### config.mk
export PLATFORM = ihp-sg13g2
export DESIGN_NAME = fetch_prefetch_queue
export DESIGN_NICKNAME = d
export VERILOG_FILES = /design/src/rtl/fetch_prefetch_queue.sv
export SDC_FILE = /design/constraint.sdc
export NUM_CORES = 1
export LEC_CHECK = 0
export CAP_MARGIN = 30
export CORE_MARGIN = 22
export CORE_UTILIZATION = 45
export DETAILED_ROUTE_END_ITERATION = 10
export DONT_BUFFER_PORTS = 1
export GPL_ROUTABILITY_DRIVEN = 0
export PLACE_DENSITY = 0.61
export SLEW_MARGIN = 30
export SYNTH_ARGS = -nofsm -noshare
export SYNTH_HDL_FRONTEND = slang
export SYNTH_SLANG_ARGS = --single-unit
### constraint.sdc
create_clock -name clk_i -period 6.9 [get_ports clk_i]
set_clock_uncertainty 0.2 [all_clocks]
set_input_delay 1.38 -clock clk_i [delete_from_list [all_inputs] [get_ports clk_i]]
set_output_delay 1.38 -clock clk_i [all_outputs]
set_load 0.005 [all_outputs]
### src/rtl/fetch_prefetch_queue.sv
// fetch_prefetch_queue: instruction-fetch front end of the RV32 pipeline.
// Owns the fetch PC, issues req/gnt/rvalid requests to instruction memory,
// buffers returned words with their PCs in an in-order prefetch queue and
// presents the head to the fetch/decode register. Redirects come from
// execute and stalls come from decode.
//
// Memory handshake: a request transfers when imem_req_o && imem_gnt_i are both
// high in the same cycle. Each granted request gets exactly one imem_rvalid_i
// pulse, in order, at least one cycle later. While imem_req_o is high and not
// granted, imem_addr_o holds steady.
//
// Optional feature: define FETCH_PERF_CNT_EN to build the fetch-starved cycle
// counter on perf_stall_cnt_o. Otherwise that output is tied to zero.
module fetch_prefetch_queue #(
  parameter logic [31:0] RESET_PC        = 32'h0000_0000,
  parameter int          DEPTH           = 4,
  parameter int          MAX_OUTSTANDING = 2
) (
  input  logic        clk_i,
  input  logic        reset_i,
  input  logic        pc_select_i,
  input  logic [31:0] pc_branch_i,
  input  logic        stall_i,
  output logic        imem_req_o,
  output logic [31:0] imem_addr_o,
  input  logic        imem_gnt_i,
  input  logic        imem_rvalid_i,
  input  logic [31:0] imem_rdata_i,
  output logic [31:0] instruction_o,
  output logic [31:0] pc_o,
  output logic [31:0] pc_src_o,
  output logic        valid_o,
  output logic [31:0] perf_stall_cnt_o
);

  localparam logic [31:0] NOP = 32'h0000_0013;
  localparam int AW = (DEPTH > 1) ? $clog2(DEPTH) : 1;
  localparam int CW = AW + 1;
  localparam logic [CW:0]   DEPTH_W = (CW + 1)'(DEPTH);
  localparam logic [CW-1:0] DEPTH_C = CW'(DEPTH);
  localparam logic [CW-1:0] MAX_C   = CW'(MAX_OUTSTANDING);

  logic [31:0]   fetch_pc;
  logic [31:0]   resp_pc;
  logic [31:0]   q_pc    [DEPTH];
  logic [31:0]   q_instr [DEPTH];
  logic [AW-1:0] rd_ptr;
  logic [AW-1:0] wr_ptr;
  logic [CW-1:0] count;
  logic [CW-1:0] outstanding;
  logic [CW-1:0] discard;

  logic        credit;
  logic        grant;
  logic        push;
  logic        pop;
  logic [31:0] target;
  logic        unused_target_bits;

  // Redirect targets are forced word aligned; the low bits are ignored.
  assign target             = {pc_branch_i[31:2], 2'b00};
  assign unused_target_bits = ^pc_branch_i[1:0];

  // Credit reserves a queue slot for every in-flight request, so a response
  // always has room even if decode stalls for a long time.
  assign credit = (({1'b0, count} + {1'b0, outstanding}) < DEPTH_W) &&
                  (outstanding < MAX_C);

  assign imem_req_o  = credit && !pc_select_i && !reset_i;
  assign imem_addr_o = fetch_pc;
  assign grant       = imem_req_o && imem_gnt_i;

  // Responses owed to a pre-redirect request are consumed by the discard count.
  assign push = imem_rvalid_i && (discard == '0) && !pc_select_i;

  // Head presentation is decoded from registered state only.
  assign valid_o       = (count != '0);
  assign instruction_o = valid_o ? q_instr[rd_ptr] : NOP;
  assign pc_o          = valid_o ? q_pc[rd_ptr] : resp_pc;
  assign pc_src_o      = pc_o + 32'd4;

  // A redirect voids the pop of its cycle because the queue is flushed anyway.
  assign pop = valid_o && !stall_i && !pc_select_i;

  // Control state: PCs, queue pointers/occupancy and in-flight bookkeeping.
  always_ff @(posedge clk_i) begin
    if (reset_i) begin
      fetch_pc    <= RESET_PC;
      resp_pc     <= RESET_PC;
      rd_ptr      <= '0;
      wr_ptr      <= '0;
      count       <= '0;
      outstanding <= '0;
      discard     <= '0;
    end else if (pc_select_i) begin
      fetch_pc    <= target;
      resp_pc     <= target;
      rd_ptr      <= '0;
      wr_ptr      <= '0;
      count       <= '0;
      // Every request still in flight returns a word that must be dropped,
      // except one arriving right now, which is dropped in this cycle.
      outstanding <= outstanding - CW'(imem_rvalid_i);
      discard     <= outstanding - CW'(imem_rvalid_i);
    end else begin
      if (grant) begin
        fetch_pc <= fetch_pc + 32'd4;
      end
      if (push) begin
        resp_pc <= resp_pc + 32'd4;
        wr_ptr  <= wr_ptr + AW'(1);
      end
      if (pop) begin
        rd_ptr <= rd_ptr + AW'(1);
      end
      count       <= count + CW'(push) - CW'(pop);
      outstanding <= outstanding + CW'(grant) - CW'(imem_rvalid_i);
      if (imem_rvalid_i && (discard != '0)) begin
        discard <= discard - CW'(1);
      end
    end
  end

  // Queue storage: write the returning word and its PC at the tail.
  always_ff @(posedge clk_i) begin
    if (push && !reset_i) begin
      q_pc[wr_ptr]    <= resp_pc;
      q_instr[wr_ptr] <= imem_rdata_i;
    end
    assert (reset_i || !(push && (count == DEPTH_C) && !pop));
  end

`ifdef FETCH_PERF_CNT_EN
  logic [31:0] perf_cnt;

  // Count cycles where decode is ready but fetch has nothing to offer.
  always_ff @(posedge clk_i) begin
    if (reset_i) begin
      perf_cnt <= '0;
    end else if (!valid_o && !stall_i && (perf_cnt != 32'hFFFF_FFFF)) begin
      perf_cnt <= perf_cnt + 32'd1;
    end
  end

  assign perf_stall_cnt_o = perf_cnt;
`else
  assign perf_stall_cnt_o = 32'h0;
`endif

endmodule

; Word level (Yosys, flattened, before mapping)
; Memories as Yosys holds them, arrays and structs flattened. A register that Yosys moved wholly into a read port is not among the register bits.
; Cells that the tools add are included.
[word_totals]
mem_bits_rw = 256
output_inout_bits = 162
n_memories = 2
regBits = 77
[op_classes]
addsub = 12
n_reduce_logical = 20
magnitude_cmp = 2
n_mux = 15
[memory_table]
columns = memory, words, width, rd, rd_ports_with_merged_regs, wr, line_no
row1 = q_instr, 4, 32, 1, 1, 1, 46  ; logic [31:0] q_instr [DEPTH];
row2 = q_pc, 4, 32, 1, 1, 1, 45  ; logic [31:0] q_pc [DEPTH];
[op_table]
columns = cell, n
row1 = 2-to-1 mux 32 bit, 6
row2 = adder 32 x 3 -> 32 bit (second input constant), 3
row3 = logical AND 1 bit, 10
row4 = 2-to-1 mux 3 bit, 3
row5 = subtractor 3 x 1 -> 3 bit, 3
row6 = 2-to-1 mux 2 bit, 4
row7 = adder 3 x 1 -> 3 bit, 2
row8 = nonzero test 2 bit, 3
row9 = nonzero test 3 bit, 2
row10 = adder 2 x 1 -> 2 bit (second input constant), 2
row11 = adder 3 x 3 -> 4 bit, 1
row12 = < comparator 4 x 3 -> 1 bit (second input constant), 1
row13 = logical NOT 1 bit, 3
row14 = logical NOT 3 bit, 1
row15 = < comparator 3 x 2 -> 1 bit (second input constant), 1
row16 = subtractor 3 x 1 -> 3 bit (second input constant), 1
row17 = 2-to-1 mux 1 bit, 2
row18 = OR reduction 2 bit, 1

; Depth between registers and ports, before layout
; Gate-level depths: netlist (run 1).
[logic_depth]
depth_word = 9
mapped_depth = 11
mapped_depth_nobuf = 8

; Least setup slack after synthesis (run 1)
; OpenSTA, ideal clock, no wires.
[synth_path]
path_kind = input to output
start = in reset_i
end = out imem_req_o
arrival_ns = 1.772
t_required_ns = 5.320
stages = 3
slack_ns = 3.548
cell_sequence = buf_1 -> nor2_1 -> and3_1
[synth_via]
elab_chain_cells = 2
[synth_rtl]
columns = item, line_no
row1 = start: declaration, 20  ; input logic reset_i,
row2 = logical NOT 1 bit, 69  ; assign imem_req_o = credit && !pc_select_i && !reset_i;
row3 = logical AND 1 bit, 69
row4 = end: declaration, 24  ; output logic imem_req_o,
; No other way between the ends.

==> results of run 1 <==
[metal layers]
metal   track usage  vias to the layer above
Metal5            0                        -
Metal1            -                     5427
Metal3        0.131                      131
Metal2        0.190                     4645
Metal4            0                        0
[registers in the layout, summed over array words and instances (netlist names), 3 cells and up, named ones only]
register / flops
count: 3
resp_pc: 30
q_pc: 120
outstanding: 3
imem_addr_o: 30
discard: 3
q_instr: 128
[logic make-up after synthesis]
| logic type | count (synthesis) | synth area share |
|---|---|---|
| XOR/XNOR | 69 | 0.0338 |
| multiplexers | 329 | 0.243 |
| AO/OA/AOI/OAI | 146 | 0.0470 |
| AND/OR/NAND/NOR | 309 | 0.0928 |
| other | 2 | 0.000490 |
| flip-flops | 323 | 0.534 |
| buffers and inverters | 188 | 0.0486 |
[cell usage after synthesis]
master,number
dfrbpq_1,323
mux2_1,267
buf_1,145
nand2_1,68
o21ai_1,64
mux4_1,62
a21oi_1,58
and2_1,58
nor2_1,56
nand3_1,40
xnor2_1,37
xor2_1,32
inv_1,22
nand4_1,19
nor3_1,16
a22oi_1,15
buf_2,13
and3_1,12
nor2b_1,9
nor4_1,7
and4_1,6
or2_1,6
a21o_1,5
buf_4,5
a221oi_1,4
nand2b_1,4
nor3_2,2
or3_1,2
or4_1,2
buf_16,1
buf_8,1
inv_2,1
nor2_2,1
nor4_2,1
tiehi,1
tielo,1
[area by class of cell]
type / count / area, sq um / area share
Timing Repair Buffer: 96 / 697 / 0.0205
Clock buffer: 58 / 2430 / 0.0715
Multi-Input combinational cell: 853 / 12300 / 0.363
Inverter: 23 / 127 / 0.00373
Tie cell: 361 / 2620 / 0.0769
Sequential cell: 323 / 15800 / 0.465
[worst reg2reg max path, stage by stage (launching register included)]
cell	delay [ns]
dfrbpq_1	0.18
nor2b_1	0.22
nand2_1	0.28
nor4_1	0.68
buf_1	0.38
buf_1	0.26
buf_1	0.29
mux2_1	0.22
[how the worst max path moves through the flow]
| stage | startpoint | end | slack (ns) | cells past startpoint |
|---|---|---|---|---|
| CTS | flip-flop | pc_src_o[31] | 2.09 | 9 |
| finish | flip-flop | pc_src_o[31] | 2.19 | 9 |
| detailed placement | flip-flop | pc_src_o[31] | 2.47 | 9 |
| floorplan | reset_i | imem_req_o | 3.55 | 3 |
| global placement | flip-flop | pc_src_o[31] | 2.51 | 9 |
| global route | flip-flop | pc_src_o[31] | 1.84 | 9 |
[through the flow]
stage	area (sq um)	util	hold slack, ns
after global routing	34100	0.525	0.0976
after floorplan	32200	-	0.0623
final	34100	0.525	0.0829
after global placement	31600	0.487	0.0749
after CTS	34100	0.525	0.0834
after detailed placement	31600	0.487	0.0761
[power by group]
group	internal [mW]	total [mW]	switching, mW
clock	1.12	1.70	0.574
sequential	2.76	2.83	0.0710
combinational	0.198	0.342	0.144
total	4.08	4.87	0.789
[placed cells by master (no fill, tap or decap), types with 49 or more instances in the layout]
cell	count
a21oi_1	58
and2_1	58
buf_1	96
buf_16	49
dfrbpq_1	323
mux2_1	267
mux4_1	62
nand2_1	68
nor2_1	56
o21ai_1	64
tiehi	323
==> impl_metrics.toml, run 1 <==
[timing]
period_needed_ns = 4.71
setup_ws_ns = 2.19
max_freq_ghz = 0.212
drv_fanout = 0
hold_viol = 0
slew_violations = 0
tns_ns = 0
rsz0062_at_grt = "no"
setup_viol = 0
fin_crit_sh = 0.683
slew_headroom = 0.684
worst_pin_slew_ns = 0.792

[finish]
n_antenna_cell = 0
final_cells = 1714
drive_gt1_frac = 0.0368
nets = 1778
num-fill-cells = 3436
syn_to_final_growth_pct = 14.9

[floorplan]
start_util = 0.456
num_rows = 67
dieArea_sq_mm = 0.0903
die_w_um = 301
core-area_sq_mm = 0.0649
nWellTaps = 0
die_h_um = 301
ios = 232

[hold_path]
min_to = "q_pc[3][25]$_DFFE_PP_"
hold_depth = 2
hp-class = "reg2reg"
min-delay-start = "q_pc[3][25]$_DFFE_PP_"

[clocking]
cts_hold_buf = 0
path_clk_slew_ns = 0.03
clock_path_buffers = 3
cts_buffers = 50
cts_root_buf = "buf_8"
cts_setup_buffers = 0
cts_resized = 0
tritoncts = "done"
clock_latency_ns = 0.33
h-tree-depth = 3
cts.sinks = 323

[pwr]
leakagePower_nw = 2130
power_density_mw_per_mm2 = 143
totalPowerFinal_mw = 4.87
peakVddDrop_mv = 4.76

[placed_design]
port_buffers = 0
dp_cells = 1656
detailed_place_hpwl_um = 42300
place_ws_ns = 2.47

[detailed_routing]
wl_metal4_um = 1030
drt_iter0_drc = 380
avgViaCountPerCell = 5.95
metal3_length_um = 25100
num_vias = 10200
highest_layer = "Metal4"
drt_first_pass_iters = 4
postRouteAntennaNets = 0
route.detailed.drc = 0
wirelength_um = 54900
avgRoutedWirePerCell_um = 32.0
drt-metal2-wl_um = 28800

[worst_setup_path]
arrival_ns = 3.13
start_kind = "flip-flop"
r2r_cells = 7
critPathCaptureType = "output port"
cp_slowest_stage_delay_ns = 0.65
required_ns = 5.32
r2r_slack_ns = 4.08
rr_startpoint = "discard[0]$_SDFFE_PP0P_"
critical_path.cell_chain = "buf_1 > buf_1 > mux4_1 > nand4_1 > o21ai_1 > nand4_1 > nor4_2 > nand4_1 > xnor2_1"
crit_buf_inv = 2
crit_type = "reg2out"
crit_family = "simple AND/OR/NAND/NOR gates"
cp_slowest_cell = "nand4_1"
crit_path_frequent_cell = "nand4_1"
r2r_end = "q_instr[0][26]$_DFFE_PP_"
cp_max_fo = 8

[yosys]
synth_seq_cells = 323
synth.area.top_cells = "dfrbpq_1 53%, mux2_1 16%, mux4_1 8.0%"
synth.largest_area_cell = "dfrbpq_1"
seq_area_frac_synth = 0.534
syn_inst = 1366
synth_top_area_frac = 0.534
yosys.cell_types.count = 36
syn_avg_cell_area_sq_um = 21.7
synth_area_sq_mm = 0.0296
yosysWarnings = 1

[global_route]
grt_pass1_vias = 11100
grt.overflow.total = 0
groute.usage.overall = 0.0790
grt_max_degree = 66
antenna_found_initial = 0
grt_pass1_wl_um = 82900

[run_status]
status = "finished clean"

[flow_run]
cap_violations = 0
Note: power is estimated with default switching activity, not from simulation.
==> inputs of run 2 (changes only) <==
==> constraint.sdc (replaced) <==
create_clock -name clk_i -period 4.68 [get_ports clk_i]
set_clock_uncertainty 0.2 [all_clocks]
set_input_delay 0.936 -clock clk_i [delete_from_list [all_inputs] [get_ports clk_i]]
set_output_delay 0.936 -clock clk_i [all_outputs]
set_load 0.005 [all_outputs]
==> run 2 against run 1 <==
  * Utilization grew 0.18 points
  * First-iteration DRC count is 11% higher
  * Sequential cell count stayed put
  * Cell count rose by 0.58%
  * Global-route usage barely moved
  * Register-to-register slack worse by 2.1 ns
  * Die area is the same
  * Sequential power rose by 48%
  * Sequential share of layout area shrank 0.16 points
  * Critical endpoint unchanged
==> impl_metrics.toml, run 2 (same netlist as run 1, synthesis figures left out) <==
[run_status]
status = "finished clean"

[worst_setup_path]
crit_buf_inv = 3
cp_slowest_stage_delay_ns = 0.38
cp_slowest_cell = "buf_1"
crit_path_frequent_cell = "buf_1"
r2r_slack_ns = 2.03
rr_startpoint = "discard[0]$_SDFFE_PP0P_"
cp_max_fo = 7
critPathCaptureType = "output port"
crit_family = "buffers and inverters"
crit_type = "reg2out"
start_kind = "flip-flop"
required_ns = 3.54
arrival_ns = 2.94
critical_path.cell_chain = "buf_1 > buf_1 > buf_1 > mux4_1 > mux2_1 > nand3_1 > or4_1 > nor4_2 > nand4_1 > xnor2_1"
r2r_cells = 6
r2r_end = "q_instr[0][9]$_DFFE_PP_"

[hold_path]
hold_depth = 2
hp-class = "reg2reg"
min_to = "q_pc[3][25]$_DFFE_PP_"
min-delay-start = "q_pc[3][25]$_DFFE_PP_"

[timing]
setup_ws_ns = 0.608
max_freq_ghz = 0.246
slew_headroom = 0.600
period_needed_ns = 4.07
fin_crit_sh = 0.870
hold_viol = 0
worst_pin_slew_ns = 1.00
rsz0062_at_grt = "no"
slew_violations = 0
setup_viol = 0
tns_ns = 0
drv_fanout = 0

[clocking]
cts_hold_buf = 0
path_clk_slew_ns = 0.03
h-tree-depth = 3
tritoncts = "done"
cts_buffers = 50
clock_path_buffers = 3
cts_root_buf = "buf_8"
cts_resized = 0
cts.sinks = 323
clock_latency_ns = 0.33
cts_setup_buffers = 0

[pwr]
totalPowerFinal_mw = 7.18
internal-power_mw = 6.02
power_density_mw_per_mm2 = 210
sw_frac_of_total = 0.161
leakagePower_nw = 2120
p_sw_mw = 1.16
power_frac_seq = 0.582
clkPwrFrac = 0.347
peakVddDrop_mv = 2.95
pwr-share-comb = 0.070

[floorplan]
nWellTaps = 0
num_rows = 67
dieArea_sq_mm = 0.0903
die_w_um = 301
core-area_sq_mm = 0.0649
die_h_um = 301
ios = 232
start_util = 0.456

[finish]
syn_to_final_growth_pct = 15.3
fin_area_sq_mm = 0.0342
regMostFlops = "q_instr"
num-fill-cells = 3446
largest_reg_flops = 128
final_util = 0.526
n_antenna_cell = 0
final_cell_mix = "323 x dfrbpq_1, 323 x tiehi, 267 x mux2_1, 97 x buf_1, 68 x nand2_1"
drive_gt1_frac = 0.0418
reg_top3 = "q_instr: 128 flops, q_pc: 120 flops"
nets = 1788

[detailed_routing]
metal3_length_um = 25400
drt_iter0_drc = 423
route.detailed.drc = 0
drt-metal2-wl_um = 29200
postRouteAntennaNets = 0
num_vias = 10200
drt_first_pass_iters = 4
wl_metal4_um = 627
avgRoutedWirePerCell_um = 32.0
highest_layer = "Metal4"
wirelength_um = 55200
avgViaCountPerCell = 5.94

[placed_design]
place_ws_ns = 0.887
port_buffers = 0
placed_cell_area_sq_mm = 0.0317
detailed_place_hpwl_um = 42600

[flow_run]
cap_violations = 0

[global_route]
grt_pass1_vias = 11000
grt.overflow.total = 0
grt_max_degree = 66
grt_pass1_wl_um = 83100
antenna_found_initial = 0
groute.usage.overall = 0.0793
-- run 2: cell count changes in the layout (fill, tap and decap cells not counted), sizes merged --
cell  delta
buf     +10
-- run 2: routing by layer --
metal   vias to the layer above  track usage
Metal1                     5449            -
Metal2                     4673        0.191
Metal3                      112        0.131
Metal4                        0     0.000764
Metal5                        -            0
-- run 2: power by group through the flow --
| stage | clock (mW) | sequential (mW) | combinational, mW |
|---|---|---|---|
| floorplan | 0 | 4.16 | 0.448 |
| global placement | 0 | 4.21 | 0.496 |
| detailed placement | 0 | 4.21 | 0.502 |
| CTS | 2.52 | 4.18 | 0.508 |
| global route | 2.61 | 4.20 | 0.559 |
| finish | 2.49 | 4.18 | 0.505 |
-- run 2: worst max path at each step --
stage	slack, ns	cells after the start	to
finish	0.61	10	pc_src_o[31]
global route	0.32	10	pc_src_o[31]
CTS	0.52	10	pc_src_o[31]
detailed placement	0.89	10	pc_src_o[31]
global placement	0.90	10	pc_src_o[31]
floorplan	1.95	10	pc_src_o[31]
-- run 2: tightest hold or removal path, stage by stage, from the launching register on --
cell      delay [ns]
dfrbpq_1        0.17
nand2_1         0.04
o21ai_1         0.04
-- run 2: cell type report --
type / count / area (sq um) / area share
inverter: 23 / 127 / 0.00372
timing repair buffer: 106 / 815 / 0.0238
multi-input combinational: 853 / 12300 / 0.361
tie: 361 / 2620 / 0.0767
sequential: 323 / 15800 / 0.463
clock buffer: 58 / 2430 / 0.0713
-- run 2: through the flow --
| stage | hold WS [ns] | instances |
|---|---|---|
| 2_1_floorplan | 0.0623 | 1725 |
| 3_3_place_gp | 0.0756 | 1666 |
| 3_5_place_dp | 0.0788 | 1666 |
| 4_1_cts | 0.0861 | 1724 |
| 5_1_grt | 0.0994 | 1724 |
| 6_report | 0.0829 | 1724 |
==> inputs of run 3 (changes only) <==
--- a/config.mk
+++ b/config.mk
@@ -6,11 +6,13 @@
 export NUM_CORES = 1
 export LEC_CHECK = 0
 export CAP_MARGIN = 30
+export CORE_ASPECT_RATIO = 1.75
 export CORE_MARGIN = 22
 export CORE_UTILIZATION = 45
 export DETAILED_ROUTE_END_ITERATION = 10
 export DONT_BUFFER_PORTS = 1
 export GPL_ROUTABILITY_DRIVEN = 0
+export GPL_TIMING_DRIVEN = 0
 export PLACE_DENSITY = 0.61
 export SLEW_MARGIN = 30
 export SYNTH_ARGS = -nofsm -noshare
==> run 3 against run 2 <==
  * Cell count increased by 7.9%
  * Via count increased by 9.1%
  * Count of clock-buffer cells in the layout unchanged
  * Critical path depth increased by 1
  * Utilization up 1.8 points
  * Largest cell class unchanged
==> impl_metrics.toml, run 3 (same netlist as run 1, synthesis figures left out) <==
[worst_setup_path]
required_ns = 3.54
rr_startpoint = "resp_pc[9]$_SDFFE_PP0P_"
crit_type = "reg2out"
r2r_cells = 10
cp_slowest_stage_delay_ns = 0.40
start_kind = "flip-flop"
r2r_slack_ns = 2.21
crit_path_frequent_cell = "buf_1"
r2r_end = "resp_pc[31]$_SDFFE_PP0P_"
crit_family = "buffers and inverters"
cp_slowest_cell = "buf_1"
cp_max_fo = 8
critical_path.cell_chain = "buf_16 > buf_8 > buf_1 > buf_4 > buf_1 > buf_2 > buf_1 > buf_1 > buf_2 > mux4_1 > and2_1"
critPathCaptureType = "output port"
crit_buf_inv = 9
arrival_ns = 3.27

[hold_path]
hp-class = "reg2reg"
min-delay-start = "q_pc[2][25]$_DFFE_PP_"
hold_depth = 2
min_to = "q_pc[2][25]$_DFFE_PP_"

[finish]
reg_top3 = "q_instr: 128 flops, q_pc: 120 flops"
syn_to_final_growth_pct = 19.6
nets = 1925
n_antenna_cell = 0
drive_gt1_frac = 0.0457
regMostFlops = "q_instr"
largest_reg_flops = 128
final_util = 0.544
num-fill-cells = 3433
final_cell_mix = "323 x dfrbpq_1, 323 x tiehi, 267 x mux2_1, 221 x buf_1, 68 x nand2_1"

[timing]
max_freq_ghz = 0.227
setup_viol = 0
slew_headroom = 0.799
drv_fanout = 0
tns_ns = 0
fin_crit_sh = 0.941
hold_viol = 0
rsz0062_at_grt = "no"
worst_pin_slew_ns = 0.504
period_needed_ns = 4.40
slew_violations = 0
whs_ns = 0.0850

[detailed_routing]
drt_iter0_drc = 538
drt_first_pass_iters = 5
postRouteAntennaNets = 0
num_vias = 11200
wirelength_um = 66400
avgRoutedWirePerCell_um = 35.7
route.detailed.drc = 0
avgViaCountPerCell = 6.00

[run_status]
status = "finished clean"

[clocking]
cts.sinks = 323
clock_latency_ns = 0.27
cts_root_buf = "buf_16"
tritoncts = "done"
cts_buffers = 50
h-tree-depth = 3
cts_hold_buf = 0
clock_path_buffers = 3
path_clk_slew_ns = 0.02

[pwr]
sw_frac_of_total = 0.164
pwr-share-comb = 0.078
power_density_mw_per_mm2 = 209
clkPwrFrac = 0.360
internal-power_mw = 6.18
leakagePower_nw = 2070
p_sw_mw = 1.22
totalPowerFinal_mw = 7.40
power_frac_seq = 0.562
peakVddDrop_mv = 5.93

[global_route]
grt_pass1_vias = 11700
grt_pass1_wl_um = 96500
antenna_found_initial = 0
grt.overflow.total = 0
groute.usage.overall = 0.0953
grt_max_degree = 9

[floorplan]
num_rows = 89
start_util = 0.455
die_w_um = 238
core-area_sq_mm = 0.0651
die_h_um = 383
nWellTaps = 0
ios = 232
dieArea_sq_mm = 0.0912

[placed_design]
detailed_place_hpwl_um = 54200
port_buffers = 0

[flow_run]
cap_violations = 0
## run 3: worst max-delay path by stage
stage                                    from                 to  slack [ns]  cells after the start
after floorplan                     flip-flop       pc_src_o[31]        1.95                     10
after global placement    count[1]$_SDFF_PP0_       pc_src_o[31]        1.24                     10
after detailed placement            flip-flop  instruction_o[29]        0.30                     11
after CTS                           flip-flop   instruction_o[3]        0.06                     11
after global routing                flip-flop  instruction_o[27]        0.04                     11
final                               flip-flop  instruction_o[29]        0.28                     11
## run 3: through the flow
stage          std cells  setup slack, ns  area (sq um)
2_1_floorplan       1725             1.95         32200
3_3_place_gp        1725             1.24         32200
3_5_place_dp        1803            0.297         32800
4_1_cts             1861           0.0605         35400
5_1_grt             1861           0.0354         35400
6_report            1861            0.275         35400
## run 3: tightest hold or removal path, stage by stage (launching register included)
cell and delay, ns:
dfrbpq_1 0.17, nand2_1 0.04, o21ai_1 0.04
## run 3: repair_timing
| action | in CTS | in global routing |
|---|---|---|
| endpoints found under the setup margin | 5 | 8 |
| setup buffers | 0 | 0 |
| gates resized for setup | 1 | 1 |
## run 3: power groups by stage
stage | logic, mW | registers [mW] | clock network [mW]
2_1_floorplan | 0.448 | 4.16 | 0
3_3_place_gp | 0.548 | 4.18 | 0
3_5_place_dp | 0.573 | 4.19 | 0
4_1_cts | 0.579 | 4.16 | 2.68
5_1_grt | 0.637 | 4.18 | 2.78
6_report | 0.578 | 4.16 | 2.66
## run 3: routing by layer
layer / vias up / wire length [um] / GRT usage
Metal5: - / 1 / 0
Metal4: 2 / 2970 / 0.00993
Metal3: 270 / 26900 / 0.135
Metal2: 5140 / 36600 / 0.250
Metal1: 5750 / - / -
## run 3: final cells by class
cell class | count | area [sq um] | area share
Buffer | 165 | 1310 | 0.0370
Clock buffer | 58 | 2630 | 0.0743
Inverter | 23 | 127 | 0.00358
Multi-Input combinational cell | 853 | 12300 | 0.349
Sequential cell | 323 | 15800 | 0.447
Tie cell | 361 | 2620 | 0.0739
Timing Repair Buffer | 78 | 570 | 0.0161
